$ cat config.mk
export PLATFORM = ihp-sg13g2
export DESIGN_NAME = semaforo_arbitro
export DESIGN_NICKNAME = d
export VERILOG_FILES = /design/src/rtl/semaforo_pkg.sv /design/src/rtl/semaforo_arbitro_contador.sv /design/src/rtl/semaforo_arbitro.sv
export SDC_FILE = /design/constraint.sdc
export NUM_CORES = 1
export LEC_CHECK = 0
export ABC_AREA = 1
export BUFFER_PORTS_ARGS = -buffer_cell sg13g2_buf_4
export CORE_AREA = 20 20 83 86
export DETAILED_ROUTE_END_ITERATION = 6
export DIE_AREA = 0 0 103 106
export GPL_ROUTABILITY_DRIVEN = 0
export GPL_TIMING_DRIVEN = 0
export PLACE_DENSITY = 0.74
export SYNTH_ARGS = -nofsm -noshare
export SYNTH_HDL_FRONTEND = slang
export SYNTH_SLANG_ARGS = --single-unit
$ cat constraint.sdc
create_clock -name clk -period 1.57 [get_ports clk]
set_clock_uncertainty 0.1 [all_clocks]
set_input_delay 0.157 -clock clk [delete_from_list [all_inputs] [get_ports clk]]
set_output_delay 0.157 -clock clk [all_outputs]
set_load 0.005 [all_outputs]
$ cat src/rtl/semaforo_pkg.sv
// Shared definitions for the two-road intersection phase scheduler:
// phase encoding, default timing and the lamp decode.
package semaforo_pkg;

   localparam logic [2:0] F_VERDE_A = 3'd0;
   localparam logic [2:0] F_AMAR_A  = 3'd1;
   localparam logic [2:0] F_ROJO_A  = 3'd2;
   localparam logic [2:0] F_VERDE_B = 3'd3;
   localparam logic [2:0] F_AMAR_B  = 3'd4;
   localparam logic [2:0] F_ROJO_B  = 3'd5;
   localparam logic [2:0] F_PEATON  = 3'd6;

   typedef enum logic [2:0] {
      VERDE_A = F_VERDE_A,
      AMAR_A  = F_AMAR_A,
      ROJO_A  = F_ROJO_A,
      VERDE_B = F_VERDE_B,
      AMAR_B  = F_AMAR_B,
      ROJO_B  = F_ROJO_B,
      PEATON  = F_PEATON
   } fase_t;

   localparam int unsigned CW_DEF          = 4;
   localparam int unsigned T_VERDE_MIN_DEF = 8;
   localparam int unsigned T_AMARILLO_DEF  = 3;
   localparam int unsigned T_TODOROJO_DEF  = 2;
   localparam int unsigned T_PEATON_DEF    = 6;

   typedef struct packed {
      logic verde_a;
      logic amarillo_a;
      logic rojo_a;
      logic verde_b;
      logic amarillo_b;
      logic rojo_b;
      logic paso;
   } lamparas_t;

   // Moore lamp decode: exactly one lamp per road in every phase.
   function automatic lamparas_t decodifica(input fase_t f);
      lamparas_t l;
      l = '0;
      case (f)
         VERDE_A: begin l.verde_a    = 1'b1; l.rojo_b = 1'b1; end
         AMAR_A:  begin l.amarillo_a = 1'b1; l.rojo_b = 1'b1; end
         VERDE_B: begin l.verde_b    = 1'b1; l.rojo_a = 1'b1; end
         AMAR_B:  begin l.amarillo_b = 1'b1; l.rojo_a = 1'b1; end
         PEATON:  begin l.rojo_a = 1'b1; l.rojo_b = 1'b1; l.paso = 1'b1; end
         default: begin l.rojo_a = 1'b1; l.rojo_b = 1'b1; end
      endcase
      return l;
   endfunction

endpackage

$ cat src/rtl/semaforo_arbitro_contador.sv
// Loadable phase down-counter; saturates at zero and flags it with cero.
module contador_fase #(
   parameter int unsigned CW      = 4,
   parameter int unsigned RST_VAL = 0
) (
   input  logic          clk,
   input  logic          rst,
   input  logic          en,
   input  logic          load,
   input  logic [CW-1:0] valor,
   output logic [CW-1:0] cuenta,
   output logic          cero
);

   logic [CW-1:0] cuenta_sig;

   always_comb begin
      cuenta_sig = cuenta;
      if (en) begin
         if (load)
            cuenta_sig = valor;
         else if (cuenta != '0)
            cuenta_sig = cuenta - CW'(1);
      end
   end

   always_ff @(posedge clk or posedge rst) begin
      if (rst) begin
         cuenta <= CW'(RST_VAL);
         cero   <= (RST_VAL == 0);
      end else begin
         cuenta <= cuenta_sig;
         cero   <= (cuenta_sig == '0);
      end
   end

endmodule

$ cat src/rtl/semaforo_arbitro.sv
// Two-road intersection phase scheduler with pedestrian walk phase,
// demand latching, rest-in-green and registered lamp outputs.
module semaforo_arbitro
   import semaforo_pkg::*;
#(
   parameter int unsigned CW          = CW_DEF,
   parameter int unsigned T_VERDE_MIN = T_VERDE_MIN_DEF,
   parameter int unsigned T_AMARILLO  = T_AMARILLO_DEF,
   parameter int unsigned T_TODOROJO  = T_TODOROJO_DEF,
   parameter int unsigned T_PEATON    = T_PEATON_DEF
) (
   input  logic          clk,
   input  logic          rst,
   input  logic          enable,
   input  logic          SensorA,
   input  logic          SensorB,
   input  logic          PasoA,
   input  logic          PasoB,
   output logic          VerdeA,
   output logic          AmarilloA,
   output logic          RojoA,
   output logic          VerdeB,
   output logic          AmarilloB,
   output logic          RojoB,
   output logic          paso_peaton,
   output logic [CW-1:0] cuenta,
   output logic [2:0]    fase
);

   localparam int unsigned T_MAX = 32'd1 << CW;
   localparam logic        ULT_A = 1'b0;
   localparam logic        ULT_B = 1'b1;

   // Every phase length must be loadable as T-1 into the CW-bit counter.
   if (T_VERDE_MIN < 1 || T_VERDE_MIN > T_MAX) begin : g_err_verde
      $error("T_VERDE_MIN out of range for CW");
   end
   if (T_AMARILLO < 1 || T_AMARILLO > T_MAX) begin : g_err_amarillo
      $error("T_AMARILLO out of range for CW");
   end
   if (T_TODOROJO < 1 || T_TODOROJO > T_MAX) begin : g_err_todorojo
      $error("T_TODOROJO out of range for CW");
   end
   if (T_PEATON < 1 || T_PEATON > T_MAX) begin : g_err_peaton
      $error("T_PEATON out of range for CW");
   end

   fase_t         estado;
   fase_t         estado_sig;
   logic          dem_a;
   logic          dem_b;
   logic          dem_p;
   logic          ultimo;
   logic          cero;
   logic          carga;
   logic [CW-1:0] valor;
   lamparas_t     lamp;

   // State register.
   always_ff @(posedge clk or posedge rst) begin
      if (rst)
         estado <= VERDE_A;
      else
         estado <= estado_sig;
   end

   // Next phase; only evaluated once the running phase has expired.
   always_comb begin
      estado_sig = estado;
      if (enable && cero) begin
         case (estado)
            VERDE_A: if (dem_b || dem_p) estado_sig = AMAR_A;
            AMAR_A:  estado_sig = ROJO_A;
            ROJO_A:  estado_sig = dem_p ? PEATON : VERDE_B;
            VERDE_B: if (dem_a || dem_p) estado_sig = AMAR_B;
            AMAR_B:  estado_sig = ROJO_B;
            ROJO_B:  estado_sig = dem_p ? PEATON : VERDE_A;
            PEATON: begin
               if (ultimo == ULT_A)
                  estado_sig = dem_b ? VERDE_B : VERDE_A;
               else
                  estado_sig = dem_a ? VERDE_A : VERDE_B;
            end
            default: estado_sig = VERDE_A;
         endcase
      end
   end

   // Every transition changes phase, so a phase change is the reload trigger.
   assign carga = (estado_sig != estado);

   always_comb begin
      valor = CW'(T_VERDE_MIN - 1);
      case (estado_sig)
         AMAR_A, AMAR_B: valor = CW'(T_AMARILLO - 1);
         ROJO_A, ROJO_B: valor = CW'(T_TODOROJO - 1);
         PEATON:         valor = CW'(T_PEATON - 1);
         default:        valor = CW'(T_VERDE_MIN - 1);
      endcase
   end

   contador_fase #(
      .CW      (CW),
      .RST_VAL (T_VERDE_MIN - 1)
   ) u_contador (
      .clk    (clk),
      .rst    (rst),
      .en     (enable),
      .load   (carga),
      .valor  (valor),
      .cuenta (cuenta),
      .cero   (cero)
   );

   // Demand latches keep capturing while frozen; entering the serving phase wins over a new request.
   always_ff @(posedge clk or posedge rst) begin
      if (rst) begin
         dem_a  <= 1'b0;
         dem_b  <= 1'b0;
         dem_p  <= 1'b0;
         ultimo <= ULT_A;
         lamp   <= decodifica(VERDE_A);
      end else begin
         if (estado_sig == VERDE_A && estado != VERDE_A)
            dem_a <= 1'b0;
         else if (SensorA && estado != VERDE_A)
            dem_a <= 1'b1;

         if (estado_sig == VERDE_B && estado != VERDE_B)
            dem_b <= 1'b0;
         else if (SensorB && estado != VERDE_B)
            dem_b <= 1'b1;

         if (estado_sig == PEATON && estado != PEATON)
            dem_p <= 1'b0;
         else if ((PasoA || PasoB) && estado != PEATON)
            dem_p <= 1'b1;

         if (estado == AMAR_A && estado_sig == ROJO_A)
            ultimo <= ULT_A;
         else if (estado == AMAR_B && estado_sig == ROJO_B)
            ultimo <= ULT_B;

         lamp <= decodifica(estado_sig);
      end
   end

   assign fase        = estado;
   assign VerdeA      = lamp.verde_a;
   assign AmarilloA   = lamp.amarillo_a;
   assign RojoA       = lamp.rojo_a;
   assign VerdeB      = lamp.verde_b;
   assign AmarilloB   = lamp.amarillo_b;
   assign RojoB       = lamp.rojo_b;
   assign paso_peaton = lamp.paso;

endmodule

$ cat ihp-sg13g2_excerpts/config.mk
# Some lines of ihp-sg13g2/config.mk
# The design's config.mk overrides what is set with ?=.
export DONT_USE_CELLS += \
sg13g2_lgcp_1 \
sg13g2_sighold \
sg13g2_slgcp_1 \
sg13g2_dfrbp_2
export MIN_ROUTING_LAYER    ?= Metal2
export MAX_ROUTING_LAYER    ?= Metal5
$ cat ihp-sg13g2_excerpts/tech.lef
# Some lines of ihp-sg13g2/lef/sg13g2_tech.lef
LAYER Metal2
  TYPE ROUTING ;
  DIRECTION VERTICAL ;
  PITCH 0.48 ;
  WIDTH 0.20 ;
END Metal2
LAYER Metal3
  TYPE ROUTING ;
  DIRECTION HORIZONTAL ;
  PITCH 0.42 ;
  WIDTH 0.20 ;
END Metal3
LAYER Metal4
  TYPE ROUTING ;
  DIRECTION VERTICAL ;
  PITCH 0.48 ;
  WIDTH 0.20 ;
END Metal4
LAYER Metal5
  TYPE ROUTING ;
  DIRECTION HORIZONTAL ;
  PITCH 0.42 ;
  WIDTH 0.20 ;
END Metal5
# Some lines of ihp-sg13g2/lef/sg13g2_stdcell.lef
SITE CoreSite
  CLASS CORE ;
  SIZE 0.48 BY 3.78 ;
END CoreSite
$ cat ihp-sg13g2_excerpts/setRC.tcl
# Some lines of ihp-sg13g2/setRC.tcl
# Resistance in kohm and capacitance in pF, per um of wire. Final timing uses extracted values instead.
set_layer_rc -layer Metal2 -resistance 2.53519E-03 -capacitance 1.69121E-04
set_layer_rc -layer Metal3 -resistance 1.54329E-03 -capacitance 1.82832E-04
set_layer_rc -layer Metal4 -resistance 6.31424E-04 -capacitance 1.66454E-04
set_layer_rc -layer Metal5 -resistance 6.84051E-04 -capacitance 8.57431E-05
set_wire_rc -signal -resistance 2.07259E-03 -capacitance 1.73072E-04
set_wire_rc -clock -resistance 2.48603E-03 -capacitance 1.44812E-04
$ cat ihp-sg13g2_excerpts/cells.lib
/* Excerpt of the cell library that the flow read, with its values unchanged. Cells: for some kinds
   of gate, the type with the most total area after synthesis of the first run. Some cells of the
   worst setup path after synthesis of the first run are included. Some of that path's arcs have
   their delay table, in full. Everything else is left out. */
/* ihp-sg13g2/lib/sg13g2_stdcell_typ_1p20V_25C.lib */
library (sg13g2_stdcell_typ_1p20V_25C) {
  delay_model : table_lookup;
  capacitive_load_unit (1,pf);
  leakage_power_unit : "1pW";
  time_unit : "1ns";
  voltage_unit : "1V";
  nom_temperature : 25;
  nom_voltage : 1.2;
  operating_conditions (sg13g2_stdcell_typ_1p20V_25C) {
    process : 1;
    temperature : 25;
    voltage : 1.2;
  }
  lu_table_template (TIMING_DELAY_7x7ds1) {
    variable_1 : input_net_transition;
    variable_2 : total_output_net_capacitance;
  }
  cell (sg13g2_dfrbpq_1) {
    area : 48.9888;
    cell_leakage_power : 510.516;
    pin (Q) {
      direction : "output";
      function : "IQ";
      timing () {
        related_pin : "CLK";
        timing_sense : non_unate;
        timing_type : rising_edge;
        cell_rise (TIMING_DELAY_7x7ds1) {
          index_1 ("0.0186, 0.0966, 0.174, 0.3294, 0.6408, 1.263, 2.5074");
          index_2 ("0.001, 0.0234, 0.039, 0.0648, 0.108, 0.18, 0.3");
          values ( \
            "0.156312, 0.221556, 0.264872, 0.336742, 0.456284, 0.655461, 0.98727", \
            "0.193883, 0.259702, 0.303134, 0.374646, 0.494267, 0.693571, 1.02603", \
            "0.219552, 0.28525, 0.328671, 0.400172, 0.519756, 0.718981, 1.05283", \
            "0.258003, 0.323679, 0.367198, 0.438686, 0.558207, 0.75734, 1.0894", \
            "0.313349, 0.378983, 0.422406, 0.494019, 0.613563, 0.812697, 1.14462", \
            "0.389671, 0.455303, 0.498808, 0.570266, 0.689911, 0.889149, 1.22102", \
            "0.492522, 0.55849, 0.601935, 0.673454, 0.793027, 0.992345, 1.32417" \
          );
        }
      }
    }
    pin (CLK) {
      direction : "input";
      capacitance : 0.00276968;
    }
    pin (D) {
      direction : "input";
      capacitance : 0.00141962;
    }
    pin (RESET_B) {
      direction : "input";
      capacitance : 0.00508666;
    }
    ff (IQ,IQN) {
      clear : "RESET_B'";
      clocked_on : "CLK";
      next_state : "D";
    }
  }
  cell (sg13g2_nand2_1) {
    area : 7.2576;
    cell_leakage_power : 81.2456;
    pin (Y) {
      direction : "output";
      function : "!(A*B)";
    }
    pin (A) {
      direction : "input";
      capacitance : 0.00288593;
    }
    pin (B) {
      direction : "input";
      capacitance : 0.00297812;
    }
  }
  cell (sg13g2_nand2_2) {
    area : 10.8864;
    pin (Y) {
      direction : "output";
      function : "!(A*B)";
      timing () {
        related_pin : "A";
        timing_sense : negative_unate;
        timing_type : combinational;
        cell_fall (TIMING_DELAY_7x7ds1) {
          index_1 ("0.0186, 0.0966, 0.174, 0.3294, 0.6408, 1.263, 2.5074");
          index_2 ("0.001, 0.0468, 0.078, 0.1296, 0.216, 0.36, 0.6");
          values ( \
            "0.027759, 0.128487, 0.194985, 0.3049, 0.488909, 0.795165, 1.30555", \
            "0.0486642, 0.169885, 0.237191, 0.347275, 0.531201, 0.837848, 1.34838", \
            "0.0604594, 0.205843, 0.277278, 0.388975, 0.572965, 0.879277, 1.39052", \
            "0.0763355, 0.262417, 0.345925, 0.467489, 0.655471, 0.962134, 1.4726", \
            "0.099341, 0.346731, 0.452737, 0.598365, 0.809961, 1.12933, 1.64114", \
            "0.131764, 0.467953, 0.607116, 0.796369, 1.05556, 1.42464, 1.97195", \
            "0.178595, 0.631576, 0.82412, 1.07624, 1.41814, 1.88283, 2.53313" \
          );
        }
      }
    }
    pin (A) {
      direction : "input";
      capacitance : 0.00559162;
    }
    pin (B) {
      direction : "input";
      capacitance : 0.00571313;
    }
  }
  cell (sg13g2_nor2_1) {
    area : 7.2576;
    cell_leakage_power : 82.9235;
    pin (Y) {
      direction : "output";
      function : "!(A+B)";
      timing () {
        related_pin : "B";
        timing_sense : negative_unate;
        timing_type : combinational;
        cell_rise (TIMING_DELAY_7x7ds1) {
          index_1 ("0.0186, 0.0966, 0.174, 0.3294, 0.6408, 1.263, 2.5074");
          index_2 ("0.001, 0.0234, 0.039, 0.0648, 0.108, 0.18, 0.3");
          values ( \
            "0.0354437, 0.167884, 0.257977, 0.406183, 0.654438, 1.06774, 1.75696", \
            "0.0583183, 0.203188, 0.293381, 0.442158, 0.690831, 1.10461, 1.79402", \
            "0.0706742, 0.236449, 0.327929, 0.476635, 0.725244, 1.14, 1.82824", \
            "0.0875366, 0.294866, 0.395804, 0.54924, 0.798443, 1.21217, 1.90141", \
            "0.110238, 0.382659, 0.507416, 0.682432, 0.944948, 1.36212, 2.05097", \
            "0.139966, 0.503209, 0.664244, 0.885028, 1.19355, 1.64636, 2.34522", \
            "0.178398, 0.659607, 0.878351, 1.16965, 1.5666, 2.11326, 2.89652" \
          );
        }
      }
    }
    pin (A) {
      direction : "input";
      capacitance : 0.00304068;
    }
    pin (B) {
      direction : "input";
      capacitance : 0.00291906;
    }
  }
}
* Use of the excerpt's cells after synthesis of the first run
** Instances and area
- dfrbpq_1 :: count 19, area of all instances 930.8 µm²
- nand2_1 :: count 27, area of all instances 196.0 µm²
- nor2_1 :: count 22, area of all instances 159.7 µm²
- nand2_2 :: count 10, area of all instances 108.9 µm²
- other types (18) :: count 64, area of all instances 558.8 µm²
- all cells :: count 142, area of all instances 1954.0 µm²

* Worst setup path after synthesis of the first run, arc by arc
No wires, ideal clock.
** Start of the path
- Path type :: register -> register
- Clock arrival at the launching flip-flop :: 0.0000 ns
** Arcs
- dfrbpq_1 :: pins CLK to Q, edges rise to rise, slew at the input 0.0000 ns, output load 0.0346 pF, cell delay 0.2434 ns
- inv_4 :: pins A to Y, edges rise to fall, slew at the input 0.1478 ns, output load 0.0200 pF, cell delay 0.0584 ns
- nand3_1 :: pins A to Y, edges fall to rise, slew at the input 0.0419 ns, output load 0.0149 pF, cell delay 0.0759 ns
- nor2_1 :: pins B to Y, edges rise to fall, slew at the input 0.0887 ns, output load 0.0028 pF, cell delay 0.0471 ns
- nor2_1 :: pins B to Y, edges fall to rise, slew at the input 0.0302 ns, output load 0.0060 pF, cell delay 0.0685 ns
- nand2_2 :: pins B to Y, edges rise to fall, slew at the input 0.0691 ns, output load 0.0083 pF, cell delay 0.0663 ns
- nand2_2 :: pins A to Y, edges fall to rise, slew at the input 0.0461 ns, output load 0.0234 pF, cell delay 0.0636 ns
- nand2_2 :: pins A to Y, edges rise to fall, slew at the input 0.0620 ns, output load 0.0055 pF, cell delay 0.0504 ns
- nand2_2 :: pins A to Y, edges fall to rise, slew at the input 0.0369 ns, output load 0.0087 pF, cell delay 0.0369 ns
- nand3_1 :: pins A to Y, edges rise to fall, slew at the input 0.0383 ns, output load 0.0145 pF, cell delay 0.1342 ns
- nor2_1 :: pins B to Y, edges fall to rise, slew at the input 0.1433 ns, output load 0.0030 pF, cell delay 0.0798 ns
- nor2_1 :: pins B to Y, edges rise to fall, slew at the input 0.0662 ns, output load 0.0028 pF, cell delay 0.0404 ns
- nand2_1 :: pins A to Y, edges fall to rise, slew at the input 0.0268 ns, output load 0.0055 pF, cell delay 0.0382 ns
- nand3_1 :: pins A to Y, edges rise to fall, slew at the input 0.0435 ns, output load 0.0058 pF, cell delay 0.0824 ns
- nor2_2 :: pins A to Y, edges fall to rise, slew at the input 0.0760 ns, output load 0.0014 pF, cell delay 0.0579 ns
** End of the path
- Data arrival time :: 1.1435 ns
- Required time :: 1.3510 ns
- Path slack :: 0.2076 ns

==> results of run 1 <==
## through the flow
stage	util	power (W)
2_1_floorplan	-	0.00157
5_1_grt	0.667	0.00240
3_3_place_gp	0.595	0.00187
3_5_place_dp	0.602	0.00191
6_report	0.667	0.00225
4_1_cts	0.638	0.00217
## sequential cells by signal, indices dropped and copies added, names as in the netlist
name and flops:
AmarilloA 1, AmarilloB 1, RojoA 1, RojoB 1
VerdeA 1, VerdeB 1, dem_a 1, dem_b 1
dem_p 1, fase 3, paso_peaton 1, u_contador.cero 1
u_contador.cuenta 4, ultimo 1
## critical path, stage by stage, from the launching register on
cell and delay, ns:
dfrbpq_2 0.23, buf_1 0.09, nor2_2 0.04, nand2_2 0.04, nand2_2 0.07, nor2_2 0.07, nand2_2 0.06, nand2_2 0.04
nand2_2 0.05, nand2_2 0.04, nand3_1 0.21, nor2_2 0.10, nor2_2 0.05, a21oi_2 0.09, nand2_2 0.06, nor2_2 0.06
## cells by family (layout without fill, tap and decap cells)
logic type / after synthesis / after routing / synth area share
flip-flops: 19 / 19 / 0.476
buffers and inverters: 25 / 71 / 0.0854
AND/OR/NAND/NOR: 84 / 84 / 0.363
AO/OA/AOI/OAI: 13 / 13 / 0.0677
XOR/XNOR: 1 / 1 / 0.00743
## what timing repair did
action                     in CTS  in global routing
gates resized for setup        11                  9
pin swaps                       7                 14
setup endpoints to repair       4                  4
setup buffers                   6                 11
## final timing paths
check / startpoint / cells past startpoint / to
worst min-delay path: SensorB / 3 / dem_b
min in group asynchronous: rst / 3 / fase[0]
worst min register to register: dem_a / 2 / dem_a
worst max register to register: fase[0] / 15 / u_contador.cero
max in group asynchronous: rst / 4 / dem_a
worst max-delay path: fase[0] / 15 / u_contador.cero
## power by group through the flow
stage          sequential, W  combinational, W  clock [W]
6_report             0.00101           0.00107   0.000167
5_1_grt              0.00102           0.00119   0.000189
4_1_cts              0.00101          0.000993   0.000173
3_5_place_dp         0.00101          0.000905          0
3_3_place_gp         0.00100          0.000864          0
2_1_floorplan       0.000990          0.000583          0
## routing by layer
metal	GRT usage	vias to the layer above	share of wire	wire (um)
Metal2	0.157	445	0.57	2290
Metal4	0.00368	0	0.055	220
Metal1	-	545	-	-
Metal3	0.0731	39	0.38	1510
Metal5	0	-	0	0
## cell usage in the layout (no fill, tap or decap)
cell | Yosys | final
nand3_1 | 10 | 10
buf_4 | 0 | 20
o21ai_1 | 5 | 5
a21oi_2 | 2 | 2
buf_2 | 0 | 6
dfrbpq_2 | 0 | 3
dfrbpq_1 | 19 | 16
or2_1 | 1 | 1
buf_16 | 0 | 1
a21oi_1 | 4 | 4
buf_1 | 0 | 19
inv_1 | 19 | 20
a22oi_1 | 2 | 2
nor2_2 | 4 | 13
inv_4 | 1 | 1
nand2_1 | 27 | 24
nor3_1 | 2 | 2
nand2b_1 | 2 | 2
nand2_2 | 10 | 13
nor2b_2 | 2 | 3
inv_2 | 4 | 4
and2_1 | 1 | 1
nor2_1 | 22 | 13
nand4_1 | 2 | 2
xnor2_1 | 1 | 1
## final cells by class
cell class | instances | area [um^2]
Fill cell | 202 | 1260
Timing Repair Buffer | 41 | 483
Clock buffer | 5 | 45.4
Inverter | 24 | 143
Sequential cell | 19 | 936
Multi-Input combinational cell | 98 | 904
Clock inverter | 1 | 5.44
==> metrics.md, run 1 <==
| Metric | Value |
|---|---|
| Status | `complete, no violations` |
| CP Data Required Time | `1.54 ns` |
| FP Rows | `16` |
| Most used DFF post-synth | `dfrbpq_1` |
| Port Buf Inserts | `20` |
| DRT Wirelength | `4.02 mm` |
| WL per Instance | `21.4 um` |
| Hold Fails Final Rpt | `0` |
| DR vias | `1029` |
| Slew @ Worst Pin | `0.236 ns` |
| Post-synthesis cell count | `142` |
| P_sw | `0.000765 W` |
| Post-Syn Nets | `149` |
| Non-filler instance count after layout | `188` |
| TritonCTS Buffers | `5` |
| CTS tree | `built` |
| Cell variety after synth | `22` |
| Share of layout cells above drive strength 1 | `0.351` |
| # hold bufs at CTS | `0` |
| Avg Synthesized Cell Area | `13.8 um^2` |
| Initial antenna violation count | `0` |
| Area leader, netlist | `dfrbpq_1` |
| Reg-to-reg slack, setup | `0.05 ns` |
| Clk network pwr share | `0.074` |
| Crit Path Max Fanout | `6` |
| Insertion delay to the later sink of the worst-skew pair | `0.19 ns` |
| Max-slew violations | `0` |
| Yosys warns | `1` |
| P_leak | `94.3 nW` |
| Tap Cells | `0` |
| Internal power | `0.00148 W` |
| Final WS setup | `0.0477 ns` |
| Via-per-instance ratio | `5.47` |
| Synth top cells by count | `27 x nand2_1, 22 x nor2_1, 19 x dfrbpq_1, 19 x inv_1` |
| Synth top area cells | `dfrbpq_1 48%, nand2_1 10%, nor2_1 8.2%` |
| First-pass GRT wire length | `6.52 mm` |
| RSZ-0062 raised after global routing | `true` |
| DIE AREA | `10900 um^2` |
| Gr ovfl total | `0` |
| CP Launch Type | `register` |
| # DRC | `0` |
| DP HPWL | `3.12 mm` |
| Vias in the first global route | `1022` |
| Clock Root Buffer | `buf_2` |
| Kind of critical path | `reg -> reg` |
| Combinational fraction of design power | `0.478` |
| HP Class | `in -> reg` |
| Crit. End Element | `register` |
| Max-fanout violation count | `0` |
| Sequential Power Share | `0.448` |
| Die Height | `106 um` |
| Final Instance Area | `2520 um^2` |
| Global-route usage over all layers | `0.0551` |
| Worst EP arrival | `1.49 ns` |
| Worst hold slack | `0.0452 ns` |
| Clk buf depth | `2` |
| Cell Pwr Density | `893 nW/um^2` |
| Clock Sinks | `19` |
| Area after DPL | `2270 um^2` |
| Core Area | `3770 um^2` |
| Synth Cell Area | `1950 um^2` |
| Maxcap violations | `0` |
| Crit share post-route | `0.970` |
| Most frequent cell after synthesis | `nand2_1` |
| Antenna cells | `0` |
| Final nets | `196` |
| Relative slew slack | `0.906` |
| Yosys top cell area share | `0.476` |
| Router iterations before antenna repair | `4` |
| Boundary pin count | `21` |
| Inst Count DP | `166` |
| Setup WS pre-CTS | `-0.202 ns` |
| Count of state elements after synthesis | `19` |
| Worst vdd ir | `13.2 mV` |
| Largest net degree at the start of global routing | `9` |
| Die Width | `103 um` |
| Setup-failing EPs final | `0` |
| Worst-path clk slew | `0.06 ns` |
| Synth-to-layout area growth | `28.8%` |
| Antenna-violating nets left | `0` |
| Sum Neg Setup Slack | `0 ns` |
| Seq/Total Area, Yosys | `0.476` |
| DRT iter0 DRCs | `72` |
| Minimum clock period | `1.52 ns` |
| Max Freq | `657 MHz` |
| H-tree lvl count | `2` |
| Sw frac | `0.340` |
| Initial core utilization | `0.518` |
No activity file was read; power rests on OpenSTA's default activity.
==> inputs of run 2 (changes only) <==
Settings changed: ABC_AREA 1 to not set, PLACE_DENSITY 0.74 to 0.73.
==> run 2 against run 1 <==
Net effect: first-iteration DRC count up 35%; wire length decreased by 2.5%; total power down 17%; cell area is 1.5% lower; synthesized cell count down 15%; core utilization shrank 1.0 points; clock power is essentially flat; largest power group is now sequential cells.
==> metrics.md, run 2 <==
| Metric | Value |
|---|---|
| Worst EP arrival | `1.54 ns (was 1.49 ns)` |
| Synth top area cells | `dfrbpq_1 48%, a21oi_1 5.7%, o21ai_1 4.7% (was dfrbpq_1 48%, nand2_1 10%, nor2_1 8.2%)` |
| P_leak | `98.9 nW (was 94.3 nW)` |
| Crit Path Max Fanout | `8 (was 6)` |
| Seq/Total Area, Yosys | `0.485 (was 0.476)` |
| Antenna cells | `0 (unchanged)` |
| Hold Fails Final Rpt | `0 (unchanged)` |
| Die Height | `106 um (unchanged)` |
| Cell Pwr Density | `748 nW/um^2 (was 893 nW/um^2)` |
| Boundary pin count | `21 (unchanged)` |
| Worst vdd ir | `5.26 mV (was 13.2 mV)` |
| DRT iter0 DRCs | `97 (was 72)` |
| Critical Path, Cell by Cell | `buf_8 > buf_8 > o21ai_1 > nand3_1 > buf_1 > and3_1 > or4_2 > a21oi_1 > and3_1 (was buf_1 > nor2_2 > nand2_2 > nand2_2 > nor2_2 > nand2_2 > nand2_2 > nand2_2 > nand2_2 > nand3_1 > nor2_2 > nor2_2 > a21oi_2 > nand2_2 > nor2_2)` |
| Tap Cells | `0 (unchanged)` |
| DIE AREA | `10900 um^2 (unchanged)` |
| Relative slew slack | `0.884 (was 0.906)` |
| Final nets | `175 (was 196)` |
| Maxcap violations | `0 (unchanged)` |
| Insertion delay to the later sink of the worst-skew pair | `0.19 ns (about the same)` |
| Count of state elements after synthesis | `19 (unchanged)` |
| Critical path's slowest cell | `or4_2 (was dfrbpq_2)` |
| Yosys warns | `1 (unchanged)` |
| Core Area | `3770 um^2 (unchanged)` |
| Gr ovfl total | `0 (unchanged)` |
| DR vias | `1027 (was 1029)` |
| Area leader, netlist | `dfrbpq_1 (unchanged)` |
| Setup WS pre-CTS | `-0.177 ns (was -0.202 ns)` |
| Minimum clock period | `1.55 ns (was 1.52 ns)` |
| Setup-failing EPs final | `0 (unchanged)` |
| Inst Count DP | `146 (was 166)` |
| Multi-input gate area | `862 um^2 (was 904 um^2)` |
| Most used DFF post-synth | `dfrbpq_1 (unchanged)` |
| Largest Register | `u_contador.cuenta (unchanged)` |
| Crit share post-route | `0.990 (was 0.970)` |
| Post-Syn Nets | `127 (was 149)` |
| Max Freq | `643 MHz (was 657 MHz)` |
| Slew @ Worst Pin | `0.291 ns (was 0.236 ns)` |
| Largest net degree at the start of global routing | `9 (unchanged)` |
| Fillers | `186 (was 202)` |
| DP HPWL | `2.80 mm (was 3.12 mm)` |
| Die Width | `103 um (unchanged)` |
| Status | `complete, no violations (unchanged)` |
| Global-route usage over all layers | `0.0498 (was 0.0551)` |
| Share of layout cells above drive strength 1 | `0.257 (was 0.351)` |
| # DRC | `0 (unchanged)` |
| Slowest stage delay, CP | `0.25 ns (was 0.23 ns)` |
| WL per Instance | `23.5 um (was 21.4 um)` |
| Clk buf depth | `2 (unchanged)` |
| Clock Root Buffer | `buf_2 (unchanged)` |
| CP Data Required Time | `1.55 ns (was 1.54 ns)` |
| FP Rows | `16 (unchanged)` |
| Synth-to-layout area growth | `29.1% (was 28.8%)` |
| Sequential cell area | `936 um^2 (unchanged)` |
| Post-layout util | `0.657 (was 0.667)` |
| Synth Cell Area | `1920 um^2 (was 1950 um^2)` |
| Worst-path clk slew | `0.06 ns (about the same)` |
| Via-per-instance ratio | `6.15 (was 5.47)` |
| CTS tree | `built (unchanged)` |
| Max reg flops | `4 (unchanged)` |
| Yosys top cell area share | `0.485 (was 0.476)` |
| Post-synthesis cell count | `120 (was 142)` |
| Initial antenna violation count | `0 (unchanged)` |
| Antenna-violating nets left | `0 (unchanged)` |
| Vias in the first global route | `982 (was 1022)` |
| Most frequent cell after synthesis | `dfrbpq_1 (was nand2_1)` |
| Kind of critical path | `reg -> reg (unchanged)` |
| DRT Wirelength | `3.92 mm (was 4.02 mm)` |
| Commonest non-fill, non-tap cells in the layout | `20 x buf_4, 19 x buf_1, 16 x dfrbpq_1 (was 24 x nand2_1, 20 x inv_1, 20 x buf_4)` |
| Worst hold slack | `0.0497 ns (was 0.0452 ns)` |
| Initial core utilization | `0.509 (was 0.518)` |
| H-tree lvl count | `2 (unchanged)` |
| Leading cell type in the layout, fill and taps excluded | `buf_4 (was nand2_1)` |
| Non-filler instance count after layout | `167 (was 188)` |
| CP Launch Type | `register (unchanged)` |
| Avg Synthesized Cell Area | `16.0 um^2 (was 13.8 um^2)` |
| Clock Sinks | `19 (unchanged)` |
| Max-fanout violation count | `0 (unchanged)` |
| Cell variety after synth | `28 (was 22)` |
| First-pass GRT wire length | `5.75 mm (was 6.52 mm)` |
| Synth top cells by count | `19 x dfrbpq_1, 14 x inv_1, 12 x a21oi_1 (was 27 x nand2_1, 22 x nor2_1, 19 x dfrbpq_1, 19 x inv_1)` |
| HP Class | `in -> reg (unchanged)` |
| Router iterations before antenna repair | `4 (unchanged)` |
| TritonCTS Buffers | `5 (unchanged)` |
| Sum Neg Setup Slack | `0 ns (unchanged)` |
| # hold bufs at CTS | `0 (unchanged)` |
| Max-slew violations | `0 (unchanged)` |
| Final WS setup | `0.0152 ns (was 0.0477 ns)` |
| Port Buf Inserts | `20 (unchanged)` |
| Crit. End Element | `register (unchanged)` |
==> run 2: cell types whose count changed in the layout (fill, tap and decap cells not counted), sizes merged, moves of 3 or more <==
cell / previous run / this run
nand2: 37 / 7
nor2: 26 / 8
inv: 25 / 15
a21oi: 6 / 12
nand2b: 2 / 7
nand3: 10 / 5
o21ai: 5 / 10
a21o: 0 / 3
a221oi: 0 / 3
and3: 0 / 3
buf: 46 / 49
nand3b: 0 / 3
or2: 1 / 4
or4: 0 / 3
==> run 2: metal layers <==
layer   track usage  up-vias  routed length, um
Metal4            0        0                172
Metal1            -      530                  -
Metal5            0        -                  0
Metal2        0.140      463               2220
Metal3       0.0701       34               1530
==> run 2: where the power goes <==
part	total, W	internal [W]	switching (W)
logic	0.000756	0.000398	0.000358
clock network	0.000166	0.0000651	0.000101
registers	0.000933	0.000843	0.0000896
total	0.00185	0.00131	0.000548
==> run 2: area by class of cell <==
class / count / share of cell area
buffer: 1 / 0.00952
clock buffer: 5 / 0.0183
clock inverter: 1 / 0.00220
inverter: 14 / 0.0307
multi-input combinational: 84 / 0.348
sequential: 19 / 0.378
timing repair buffer: 43 / 0.214
==> run 2: cell families after synthesis <==
family	after synthesis	share of synthesized area
AND/OR/NAND/NOR	54	0.281
buffers and inverters	17	0.0766
AO/OA/AOI/OAI	30	0.158
flip-flops	19	0.485
==> run 2: path summary, 6_finish.rpt <==
path / to / cells past startpoint / from / slack (ns)
worst max-delay path: u_contador.cero / 9 / fase[2] / 0.02
min in group asynchronous: fase[2] / 3 / rst / 0.30
worst max register to register: u_contador.cero / 9 / fase[2] / 0.02
max in group asynchronous: dem_a / 4 / rst / 0.86
worst min-delay path: dem_b / 3 / SensorB / 0.05
worst min register to register: ultimo / 2 / ultimo / 0.22
==> run 2: worst max-delay path, delay by kind of cell, from the launching register on <==
family / cells / cell delay, ns
AOI/OAI and AO/OA: 2 / 0.21
buffers and inverters: 3 / 0.28
DFF: 1 / 0.21
and+or+nand+nor: 4 / 0.64
==> run 2: timing repair <==
item                       in CTS  in global routing
setup buffers                   6                 11
resized for setup               8                  9
setup endpoints to repair       9                 10
pin swaps                       9                 14
==> run 2: per-stage QoR <==
stage	total power (W)	area, um^2
finish	0.00185	2480
global route	0.00196	2480
CTS	0.00178	2380
detailed placement	0.00157	2250
global placement	0.00155	2210
floorplan	0.00132	1920
==> inputs of run 3 (changes only) <==
Settings changed: MAX_ROUTING_LAYER set to Metal4.
==> run 3 against run 2 <==
Net effect: critical path depth did not move; cell area unchanged; core utilization unchanged; global-route usage grew 2.0 points; clock power is essentially flat; sequential power about the same; combinational power hardly changed; largest cell class unchanged; first-iteration DRC count rose by 77%; fmax up 0.36%; total power about the same; register-to-register slack about the same; wire length grew 0.33%.
==> metrics.md, run 3 (synthesized netlist as in run 2, its figures left out) <==
| Metric | Value |
|---|---|
| Status | `complete, no violations (unchanged)` |
| WL per Instance | `23.6 um (was 23.5 um)` |
| Tap Cells | `0 (unchanged)` |
| Boundary pin count | `21 (unchanged)` |
| Share of layout cells above drive strength 1 | `0.257 (unchanged)` |
| Core Area | `3770 um^2 (unchanged)` |
| Final WS setup | `0.0208 ns (was 0.0152 ns)` |
| CP Launch Type | `register (unchanged)` |
| Port Buf Inserts | `20 (unchanged)` |
| Largest Register | `u_contador.cuenta (unchanged)` |
| Largest net degree at the start of global routing | `9 (unchanged)` |
| Insertion delay to the later sink of the worst-skew pair | `0.19 ns (about the same)` |
| Sequential cell area | `936 um^2 (unchanged)` |
| Buf/Inv on CP | `3 (unchanged)` |
| Synth-to-layout area growth | `29.1% (unchanged)` |
| DR vias | `1050 (was 1027)` |
| Worst hold slack | `0.0510 ns (was 0.0497 ns)` |
| Cell Pwr Density | `748 nW/um^2 (about the same)` |
| Final Instance Area | `2480 um^2 (unchanged)` |
| Relative slew slack | `0.883 (was 0.884)` |
| # DRC | `0 (unchanged)` |
| Router iterations before antenna repair | `4 (unchanged)` |
| Hold Fails Final Rpt | `0 (unchanged)` |
| CP Data Required Time | `1.55 ns (about the same)` |
| Via-per-instance ratio | `6.29 (was 6.15)` |
| Worst EP arrival | `1.53 ns (was 1.54 ns)` |
| Max-fanout violation count | `0 (unchanged)` |
| Family with the most delay on the worst path | `simple AND/OR/NAND/NOR gates (unchanged)` |
| Setup WS pre-CTS | `-0.177 ns (unchanged)` |
| Crit Path Max Fanout | `8 (unchanged)` |
| DRT iter0 DRCs | `172 (was 97)` |
| Metal2 WL | `2.18 mm (was 2.22 mm)` |
| Crit. End Element | `register (unchanged)` |
| Initial core utilization | `0.509 (unchanged)` |
| Die Width | `103 um (unchanged)` |
| Vias in the first global route | `986 (was 982)` |
| Global-route usage over all layers | `0.0700 (was 0.0498)` |
| Worst-path clk slew | `0.06 ns (about the same)` |
| Die Height | `106 um (unchanged)` |
| Gr ovfl total | `0 (unchanged)` |
| TritonCTS Buffers | `5 (unchanged)` |
| Commonest non-fill, non-tap cells in the layout | `20 x buf_4, 19 x buf_1, 16 x dfrbpq_1 (unchanged)` |
| CTS tree | `built (unchanged)` |
| Max reg flops | `4 (unchanged)` |
| Multi-input gate area | `862 um^2 (unchanged)` |
| Initial antenna violation count | `0 (unchanged)` |
| Antenna cells | `0 (unchanged)` |
| Critical path's slowest cell | `or4_2 (unchanged)` |
| First-pass GRT wire length | `5.76 mm (was 5.75 mm)` |
| Metal4 routed WL | `210 um (was 172 um)` |
| Final nets | `175 (unchanged)` |
| Slew @ Worst Pin | `0.294 ns (was 0.291 ns)` |
| DRT Wirelength | `3.94 mm (was 3.92 mm)` |
| Leading cell type in the layout, fill and taps excluded | `buf_4 (unchanged)` |
| Maxcap violations | `0 (unchanged)` |
| Clock Root Buffer | `buf_2 (unchanged)` |
| Crit share post-route | `0.987 (was 0.990)` |
| Slowest stage delay, CP | `0.25 ns (about the same)` |
| Worst vdd ir | `5.25 mV (was 5.26 mV)` |
| Area after DPL | `2250 um^2 (unchanged)` |
| P_leak | `98.9 nW (unchanged)` |
| Critical Path, Cell by Cell | `buf_8 > buf_8 > o21ai_1 > nand3_1 > buf_1 > and3_1 > or4_2 > a21oi_1 > and3_1 (unchanged)` |
| HP Class | `in -> reg (unchanged)` |
| Clk buf depth | `2 (unchanged)` |
| Kind of critical path | `reg -> reg (unchanged)` |
| Setup-failing EPs final | `0 (unchanged)` |
| Clock Sinks | `19 (unchanged)` |
| Max Freq | `645 MHz (was 643 MHz)` |
| DP HPWL | `2.80 mm (unchanged)` |
| Fillers | `186 (unchanged)` |
| Wire length on Metal3 | `1.54 mm (was 1.53 mm)` |
| FP Rows | `16 (unchanged)` |
| H-tree lvl count | `2 (unchanged)` |
| Max-slew violations | `0 (unchanged)` |
| Antenna-violating nets left | `0 (unchanged)` |
| Sum Neg Setup Slack | `0 ns (unchanged)` |
| DIE AREA | `10900 um^2 (unchanged)` |
| Power after layout | `0.00185 W (about the same)` |
| Minimum clock period | `1.55 ns (about the same)` |
[run 3: cell counts in the layout (fill, tap and decap cells not counted)]
Identical to the previous run, type by type.
[run 3: final cells by class]
class                   count  share of cell area
plain buffers               1             0.00952
clock buffers               5              0.0183
clock inverters             1             0.00220
inverters                  14              0.0307
multi-input cells          84               0.348
flip-flops and latches     19               0.378
repair buffers             43               0.214
[run 3: what timing repair did]
action                     4_1_cts  5_1_grt
pin swaps                        9       14
resized for setup                8        9
setup buffers                    6       11
hold endpoints to repair         0        0
setup endpoints to repair        9       10
hold buffers                     0        0
[run 3: per-layer routing]
layer,part of all wire,track usage
Metal5,0,-
Metal2,0.55,0.140
Metal4,0.053,0
Metal3,0.39,0.0701
[run 3: per-stage QoR]
stage	utilization	instances
3_5_place_dp	0.597	146
3_3_place_gp	0.586	140
6_report	0.657	167
2_1_floorplan	-	120
4_1_cts	0.629	158
5_1_grt	0.657	167
[run 3: power by group]
part	total (W)	internal, W	switching [W]
sequential	0.000933	0.000843	0.0000893
clock	0.000167	0.0000652	0.000101
combinational	0.000755	0.000398	0.000357
[run 3: path summary, 6_finish.rpt]
check / from / depth (start not counted) / to / slack (ns)
hold reg to reg: ultimo / 2 / ultimo / 0.22
max in group asynchronous: rst / 4 / dem_a / 0.86
setup reg to reg: fase[2] / 9 / u_contador.cero / 0.02
min in group asynchronous: rst / 3 / fase[2] / 0.30
setup / recovery: fase[2] / 9 / u_contador.cero / 0.02
hold / removal: SensorB / 3 / dem_b / 0.05
[run 3: worst reg2reg max path: stages, from the launching register on]
cell,delay [ns]
dfrbpq_2,0.21
buf_8,0.08
buf_8,0.08
o21ai_1,0.12
nand3_1,0.19
buf_1,0.12
and3_1,0.07
or4_2,0.25
a21oi_1,0.09
and3_1,0.13
